## src/rtl/decode_stage_if.sv

```systemverilog
// Signal bundle between the decode stage and its neighbours: the IF/ID word,
// the writeback port, the branch flush, the ID/EX word and the fetch stall.
interface decode_stage_if;
  logic [63:0]  if_id;
  logic         wb_reg_write;
  logic [4:0]   wb_rd;
  logic [31:0]  wb_data;
  logic         flush;
  logic [146:0] id_ex;
  logic         stall;

  modport master (
    output if_id, wb_reg_write, wb_rd, wb_data, flush,
    input  id_ex, stall
  );

  modport slave (
    input  if_id, wb_reg_write, wb_rd, wb_data, flush,
    output id_ex, stall
  );
endinterface

```

## src/rtl/decode_stage.sv

```systemverilog
// MIPS instruction-decode stage: control decode, 32x32 register file with
// writeback bypass, load-use hazard detection and ID/EX pipeline register.
module decode_stage (
  input  logic          clk,
  input  logic          rst_n,
  decode_stage_if.slave bus
);

  localparam logic [5:0] OP_RTYPE = 6'h00;
  localparam logic [5:0] OP_LW    = 6'h23;
  localparam logic [5:0] OP_SW    = 6'h2B;
  localparam logic [5:0] OP_BEQ   = 6'h04;
  localparam logic [5:0] OP_ADDI  = 6'h08;

  // Field order matches id_ex[8:0]: EX in the high bits, WB in the low bits.
  typedef struct packed {
    logic [3:0] ex;  // {ALUOp[1:0], RegDst, ALUSrc}
    logic [2:0] m;   // {Branch, MemRead, MemWrite}
    logic [1:0] wb;  // {MemtoReg, RegWrite}
  } ctrl_t;

  logic [31:0]  w_instr;
  logic [31:0]  w_inc_pc;
  logic [5:0]   w_opcode;
  logic [4:0]   w_rs;
  logic [4:0]   w_rt;
  logic [4:0]   w_rd;
  logic [31:0]  w_imm_ext;
  ctrl_t        w_ctrl;
  logic [8:0]   w_ctrl_out;
  logic         w_uses_rt;
  logic [31:0]  w_rs_data;
  logic [31:0]  w_rt_data;
  logic [4:0]   w_ex_rt;
  logic         w_ex_mem_read;
  logic         w_hazard;
  logic         w_bubble;

  logic [31:0]  r_regs [32];
  logic [146:0] r_id_ex;

  assign w_instr   = bus.if_id[31:0];
  assign w_inc_pc  = bus.if_id[63:32];
  assign w_opcode  = w_instr[31:26];
  assign w_rs      = w_instr[25:21];
  assign w_rt      = w_instr[20:16];
  assign w_rd      = w_instr[15:11];
  assign w_imm_ext = {{16{w_instr[15]}}, w_instr[15:0]};

  // NOTE: every output of a combinational block gets a default first, so no
  // path through the case leaves it unassigned and no latch is inferred.
  always_comb begin
    w_ctrl = '0;
    unique case (w_opcode)
      OP_RTYPE: w_ctrl = '{ex: 4'b1010, m: 3'b000, wb: 2'b01};
      OP_LW:    w_ctrl = '{ex: 4'b0001, m: 3'b010, wb: 2'b11};
      OP_SW:    w_ctrl = '{ex: 4'b0001, m: 3'b001, wb: 2'b00};
      OP_BEQ:   w_ctrl = '{ex: 4'b0100, m: 3'b100, wb: 2'b00};
      OP_ADDI:  w_ctrl = '{ex: 4'b0001, m: 3'b000, wb: 2'b01};
      default:  w_ctrl = '0;
    endcase
  end

  assign w_uses_rt = (w_opcode == OP_RTYPE) || (w_opcode == OP_SW) ||
                     (w_opcode == OP_BEQ);

  // Writeback data is forwarded so a same-cycle write is seen by this decode.
  always_comb begin
    w_rs_data = r_regs[w_rs];
    if (w_rs == 5'd0)
      w_rs_data = '0;
    else if (bus.wb_reg_write && (bus.wb_rd == w_rs))
      w_rs_data = bus.wb_data;
  end

  always_comb begin
    w_rt_data = r_regs[w_rt];
    if (w_rt == 5'd0)
      w_rt_data = '0;
    else if (bus.wb_reg_write && (bus.wb_rd == w_rt))
      w_rt_data = bus.wb_data;
  end

  assign w_ex_rt       = r_id_ex[141:137];
  assign w_ex_mem_read = r_id_ex[3];
  assign w_hazard      = w_ex_mem_read && (w_ex_rt != 5'd0) &&
                         ((w_ex_rt == w_rs) || (w_uses_rt && (w_ex_rt == w_rt)));
  assign w_bubble      = bus.flush || w_hazard;
  assign w_ctrl_out    = w_bubble ? 9'd0 : w_ctrl;

  // NOTE: the register file is cleared by reset because the pipeline relies
  // on every register reading 0 afterwards, not just r0.
  always_ff @(posedge clk or negedge rst_n) begin
    if (!rst_n) begin
      for (int i = 0; i < 32; i++) r_regs[i] <= '0;
    end else if (bus.wb_reg_write && (bus.wb_rd != 5'd0)) begin
      r_regs[bus.wb_rd] <= bus.wb_data;
    end
  end

  // NOTE: sequential state uses non-blocking assignments so every flop
  // samples pre-edge values regardless of block ordering.
  always_ff @(posedge clk or negedge rst_n) begin
    if (!rst_n)
      r_id_ex <= '0;
    else
      r_id_ex <= {w_rd, w_rt, w_imm_ext, w_rt_data, w_rs_data, w_inc_pc, w_ctrl_out};
  end

  assign bus.id_ex = r_id_ex;
  assign bus.stall = w_hazard && !bus.flush;

endmodule

```

## src/flat_wrapper.sv

```systemverilog
// flat-port wrapper written by rule: the top's interface ports become plain ports
module decode_stage_flat 
  (clk, rst_n, bus_if_id, bus_wb_reg_write, bus_wb_rd, bus_wb_data, bus_flush, bus_id_ex, bus_stall);
  decode_stage_if bus_i ();
  input  logic clk;
  input  logic rst_n;
  input wire logic [$bits(bus_i.if_id)-1:0] bus_if_id;
  input wire logic [$bits(bus_i.wb_reg_write)-1:0] bus_wb_reg_write;
  input wire logic [$bits(bus_i.wb_rd)-1:0] bus_wb_rd;
  input wire logic [$bits(bus_i.wb_data)-1:0] bus_wb_data;
  input wire logic [$bits(bus_i.flush)-1:0] bus_flush;
  output wire logic [$bits(bus_i.id_ex)-1:0] bus_id_ex;
  output wire logic [$bits(bus_i.stall)-1:0] bus_stall;
  assign bus_i.if_id = bus_if_id;
  assign bus_i.wb_reg_write = bus_wb_reg_write;
  assign bus_i.wb_rd = bus_wb_rd;
  assign bus_i.wb_data = bus_wb_data;
  assign bus_i.flush = bus_flush;
  assign bus_id_ex = bus_i.id_ex;
  assign bus_stall = bus_i.stall;
  decode_stage u_core (.clk(clk), .rst_n(rst_n), .bus(bus_i));
endmodule
```

## config.mk

```make
export PLATFORM = asap7
export DESIGN_NAME = decode_stage_flat
export DESIGN_NICKNAME = d
export VERILOG_FILES = /design/src/rtl/decode_stage_if.sv /design/src/rtl/decode_stage.sv /design/src/flat_wrapper.sv
export SDC_FILE = /design/constraint.sdc
export NUM_CORES = 2
export LEC_CHECK = 0
export CORE_AREA = 1 1 50.1 50.3
export CORNER = TC
export DETAILED_ROUTE_END_ITERATION = 8
export DIE_AREA = 0 0 51.1 51.3
export DONT_BUFFER_PORTS = 1
export PLACE_DENSITY_LB_ADDON = 0.1
export SLEW_MARGIN = 10
export SYNTH_ARGS = -nofsm -noshare
export SYNTH_HDL_FRONTEND = slang
export SYNTH_SLANG_ARGS = --single-unit
```

## constraint.sdc

```tcl
# times in ps, capacitances in fF
create_clock -name clk -period 265 [get_ports clk]
set_clock_uncertainty 10 [all_clocks]
set_input_delay 13.25 -clock clk [delete_from_list [all_inputs] [get_ports clk]]
set_output_delay 13.25 -clock clk [all_outputs]
set_load 2 [all_outputs]
```

-- Word-level counts from Yosys, hierarchy flattened
Cells that the tools add are included.
- order comparisons: 4
- equality and inequality tests: 8
- mux-type cells: 15
- bitwise gates (word level): 3
- reduce and logical (&&, ||, !) cells: 18
- operators with widths (cell ; count):
    $bwmux 1024 ; 1
    $bmux 32 s5 ; 2
    $mux 32 ; 9
    $demux 32 s5 ; 1
    $pmux 9 s5 ; 1
    $eq 5x5->1 ; 4
    $ge 6x6->1 const B ; 3
    $not 5->6 ; 3
    $eq 6x6->1 const B ; 2
    $logic_not 5->1 ; 2
    $reduce_bool 5->1 ; 2
    $mux 9 ; 1
    $logic_and 1x1->1 ; 8
    $eq 6x3->1 const B ; 1
    $eq 6x4->1 const B ; 1
    $logic_not 6->1 ; 1
    $lt 6x1->1 const B ; 1
    $logic_or 1x1->1 ; 4
    $logic_not 1->1 ; 1
- register bits after elaboration: 1171
- input port bits: 105
- output and inout port bits: 148
- word-level logic and storage cells: 81

-- Longest topological paths before layout
- depth after elaboration: 8
- depth in mapped cells: 10

-- Worst setup path before layout
OpenSTA, ideal clock, no wires.
- path kind: reg2reg
- start: reg u_core.r_regs[1] in the netlist's numbering
- end: reg u_core.r_id_ex[74] (netlist: u_core.bus.id_ex[74])
- arrival: 254.6 ps
- setup slack: -8.1 ps
- stages on the path, launching flop included: 7
- path buffers: 0
- path through: DFFASRHQNx1 > NAND2x1 > OA211x2 > OR3x1 > OA211x2 > OR5x1 > OA211x2
- word-level cells in the longest chain between the ends: 5
- RTL lines (what ; RTL line ; source):
    start: declaration ; decode_stage.sv:39 ; logic [31:0] r_regs [32];
    start signal: indexed assignment ; decode_stage.sv:97 ; r_regs[bus.wb_rd] <= bus.wb_data;
    $bmux 32 s5 ; decode_stage.sv:77 ; w_rt_data = r_regs[w_rt];
    $mux 32 (not written as such) (2 in series) ; decode_stage.sv:77 ;
    $mux 32 ; decode_stage.sv:80 ; else if (bus.wb_reg_write && (bus.wb_rd == w_rt))
    $mux 32 ; decode_stage.sv:78 ; if (w_rt == 5'd0)
    named net u_core.w_rt_data[1] ; decode_stage.sv:33 ; logic [31:0] w_rt_data;
    end signal: assignment ; decode_stage.sv:107 ; r_id_ex <= {w_rd, w_rt, w_imm_ext, w_rt_data, w_rs_data, w_inc_pc, w_ctrl_out};
    end: declaration ; decode_stage.sv:40 ; logic [146:0] r_id_ex;
The timed path passes the listed nets, and every way through them passes these cells. The select of a mux whose other input is x is not followed.
A chain may end at the register's enable or synchronous reset.

-- Worst setup path in the final report
- start: reg u_core.r_id_ex[138] (netlist: u_core.bus.id_ex[138])
- end: out bus_stall
- word-level cells in the longest chain between the ends: 5
- elaborated cells on any way between the ends: 8
- those cells by class: 2 x eq/ne; 6 x reduce/logical
- RTL lines (what ; RTL line ; source):
    $eq 5x5->1 ; decode_stage.sv:87 ; ((w_ex_rt == w_rs) || (w_uses_rt && (w_ex_rt == w_rt)));
    $logic_and 1x1->1 ; decode_stage.sv:87 ;
    $logic_or 1x1->1 ; decode_stage.sv:87 ;
    $logic_and 1x1->1 * ; decode_stage.sv:86 ; assign w_hazard = w_ex_mem_read && (w_ex_rt != 5'd0) &&
    $logic_and 1x1->1 * ; decode_stage.sv:111 ; assign bus.stall = w_hazard && !bus.flush;
    end: declaration ; flat_wrapper.sv:13 ; output wire logic [$bits(bus_i.stall)-1:0] bus_stall;
Mark *: on every way between the ends. The rest lies on a longest branch, timed or not.

==> results.ini <==
[sta]
fin_ws_ps = -111
tightest_slew_ps = 285
slew_violations = 0
period_minus_slack_ps = 376
slew_headroom_pct = 11.0
fmax_mhz = 2660
hold_violations = 0
period_share_pct = 142
setup_violations = 221
rsz0062_at_grt = yes

[layout]
fin_nets = 9595
drive_above_1_share_pct = 33.8
layout_commonest_cell = AO21x1
postLayoutCellArea_um2 = 1210
area_delta_synth_final_pct = 23.2
final_cell_mix = 1170 x AO21x1, 1115 x DFFASRHQNx1, 1115 x TIEHIx1
final_cells = 9996
diodes = 0

[yosys]
yosys_warnings = 1
yosysSeqAreaShare_pct = 43.0
ys_ff_latch = 1115
netlist_area_um2 = 983
synthCells = 7376
ys.flop_type = DFFASRHQNx1
yosysUniqueCellTypes = 45
syn_area_per_cell_um2 = 0.133
synthArstFlopShare_pct = 100

[power_and_ir_drop]
max-vdd-ir-drop_mv = 13.2
leakage_nw = 913
cellPowerDensity_nw_per_um2 = 14700

[route]
first_iter_violations = 2686
vias = 88000
first_pass_iters = 5
wl_m4_um = 6170
wl_um = 40800
routed.top_layer = M7
viasPerCell = 8.80
drc_errors = 0
ant_nets = 0
wl_m2_um = 13600
dr_wl_m3_um = 19900
routedWlPerCell_um = 4.08

[setup_path]
path_cells = XNOR2x2 -> OR5x1 -> OA21x2 -> AOI211x1 -> BUFx6f -> AND2x4
cp_max_fo = 4
worst-setup-path-type = reg -> out
cp_slowest_cell = DFFASRHQNx1
worstSetupEndpointType = output port
startpoint_type = register
slowest_delay_ps = 72
worstPathRequired_ps = 242
critical_path_arrival_ps = 353

[hold_path]
min_path_type = in -> async

[die]
die_h_um = 51.3
pin_count = 253
initial_core_util_pct = 40.8
die_x_um = 51.1
num_rows = 182
coreArea_um2 = 2410
die_area_um2 = 2620

[placed_design]
numPortBuffers = 0
dp_hpwl_um = 22500
dp_cells = 8912
place_congestion = 0.601
placed_area_um2 = 1070

[clocking]
h-tree-depth = 3
clk_latency_ps = 102
clk_pin_slew_ps = 16
cts_tree = built
cts_buffer_depth = 3
numCtsBuffers = 71
cts_sinks = 1115
cts_root_buf = BUFx16f

[grt]
grt_max_degree = 186
grt_first_pass_wirelength_um = 53500
grt_overflow_total = 0
grt_pass1_vias = 70000
grt.total_usage_pct = 17.6

[outcome]
failed_checks = negative setup slack
status = complete, but fails checks

[run]
maxCapViolCount = 0

-- per-layer routing --
layer | GRT usage, % | vias to the layer above
M3 | 36.5 | 8380
M6 | 0.0117 | 4
M1 | - | 28000
M4 | 6.91 | 759
M5 | 2.84 | 35
M2 | 40.0 | 50800
M7 | 0.0292 | -
-- cells by family after synthesis --
kind of cell           count (synthesis)  share of synthesized area [%]
AO/OA/AOI/OAI                       2512                           26.8
AND/OR/NAND/NOR                     2359                           21.2
buffers and inverters               1374                           8.76
flip-flops                          1115                           43.0
XOR/XNOR                              15                          0.246
other                                  1                        0.00445
-- cell type report --
class | instances | area, µm²
clock buffer | 109 | 36.5
clock inverter | 14 | 1.39
fill | 12500 | 1200
inverter | 628 | 28.3
multi-input combinational | 4886 | 476
sequential | 1115 | 423
tap | 456 | 13.3
tie | 1115 | 48.8
timing repair buffer | 1673 | 184
-- power by group --
group          internal, mW  leakage, nW  switching (mW)
clock                  3.07         59.4            1.95
sequential             5.96          204            1.03
combinational          3.23          650            2.59
-- cell usage after synthesis, types with 18 or more instances --
cell type,instances,area (µm²)
AO21x1,1170,102
DFFASRHQNx1,1115,423
NOR2x1,927,81.1
NAND2x1,803,70.2
OA211x2,729,85.0
INVx1,625,27.3
BUFx2,587,42.8
OA21x2,328,33.5
AND2x2,206,18.0
AND3x1,149,13.0
BUFx3,122,10.7
OR3x1,122,10.7
AO221x1,63,9.19
OR4x1,59,6.02
OR2x2,54,4.72
OAI21x1,48,5.60
AO32x1,31,3.62
AOI211x1,25,4.37
OA31x2,22,4.81
OR5x1,21,2.45
BUFx4f,19,2.22
OA33x2,18,2.62
-- timing repair --
item / 4_1_cts / 5_1_grt
hold buffers: 759 / 6
pin swaps: 126 / 106
endpoints found under the setup margin: 387 / 617
cloned: 62 / 25
setup buffers: 65 / 48
resized for setup: 137 / 81
hold endpoints to repair: 1550 / 185
-- flip-flops by register name, indices dropped and copies added, names as in the netlist --
name	flops
u_core.r_regs	992
u_core.bus.id_ex	123
-- final timing paths --
path	from	to	slack, ps	depth (start not counted)
min	rst_n	u_core.r_regs[600]$_DFFE_PN0P_	12	4
max reg2reg	u_core.bus.id_ex[138]$_DFF_PN0_	u_core.bus.id_ex[5]$_DFF_PN0_	-42	7
max	u_core.bus.id_ex[138]$_DFF_PN0_	bus_stall	-111	6
max in group asynchronous	rst_n	u_core.bus.id_ex[20]$_DFF_PN0_	-39	10
min in group clk	bus_wb_rd[3]	u_core.bus.id_ex[47]$_DFF_PN0_	21	6
min reg2reg	u_core.r_regs[631]$_DFFE_PN0P_	u_core.r_regs[631]$_DFFE_PN0P_	60	1
-- worst max-delay path, delay by kind of cell, from the launching register on --
family,cells,cell delay (ps)
flip-flops,1,72
AND/OR/NAND/NOR,2,68
AO/OA/AOI/OAI,2,44
buffers and inverters,1,24
XOR/XNOR,1,41
-- per-stage QoR --
step	power [mW]	hold WS, ps	TNS [ps]	worst slack [ps]	util, %
floorplan	11.0	-17.9	-5.36	-5.36	-
CTS	17.6	0.000944	-23262	-141	49.6
detailed placement	12.1	-17.5	-75352	-330	44.5
finish	17.8	11.5	-7262	-111	50.2
global route	18.2	4.71	-5897	-135	50.2
global placement	12.1	-17.4	-82664	-327	44.5
Power figures use the tool's default switching activity.
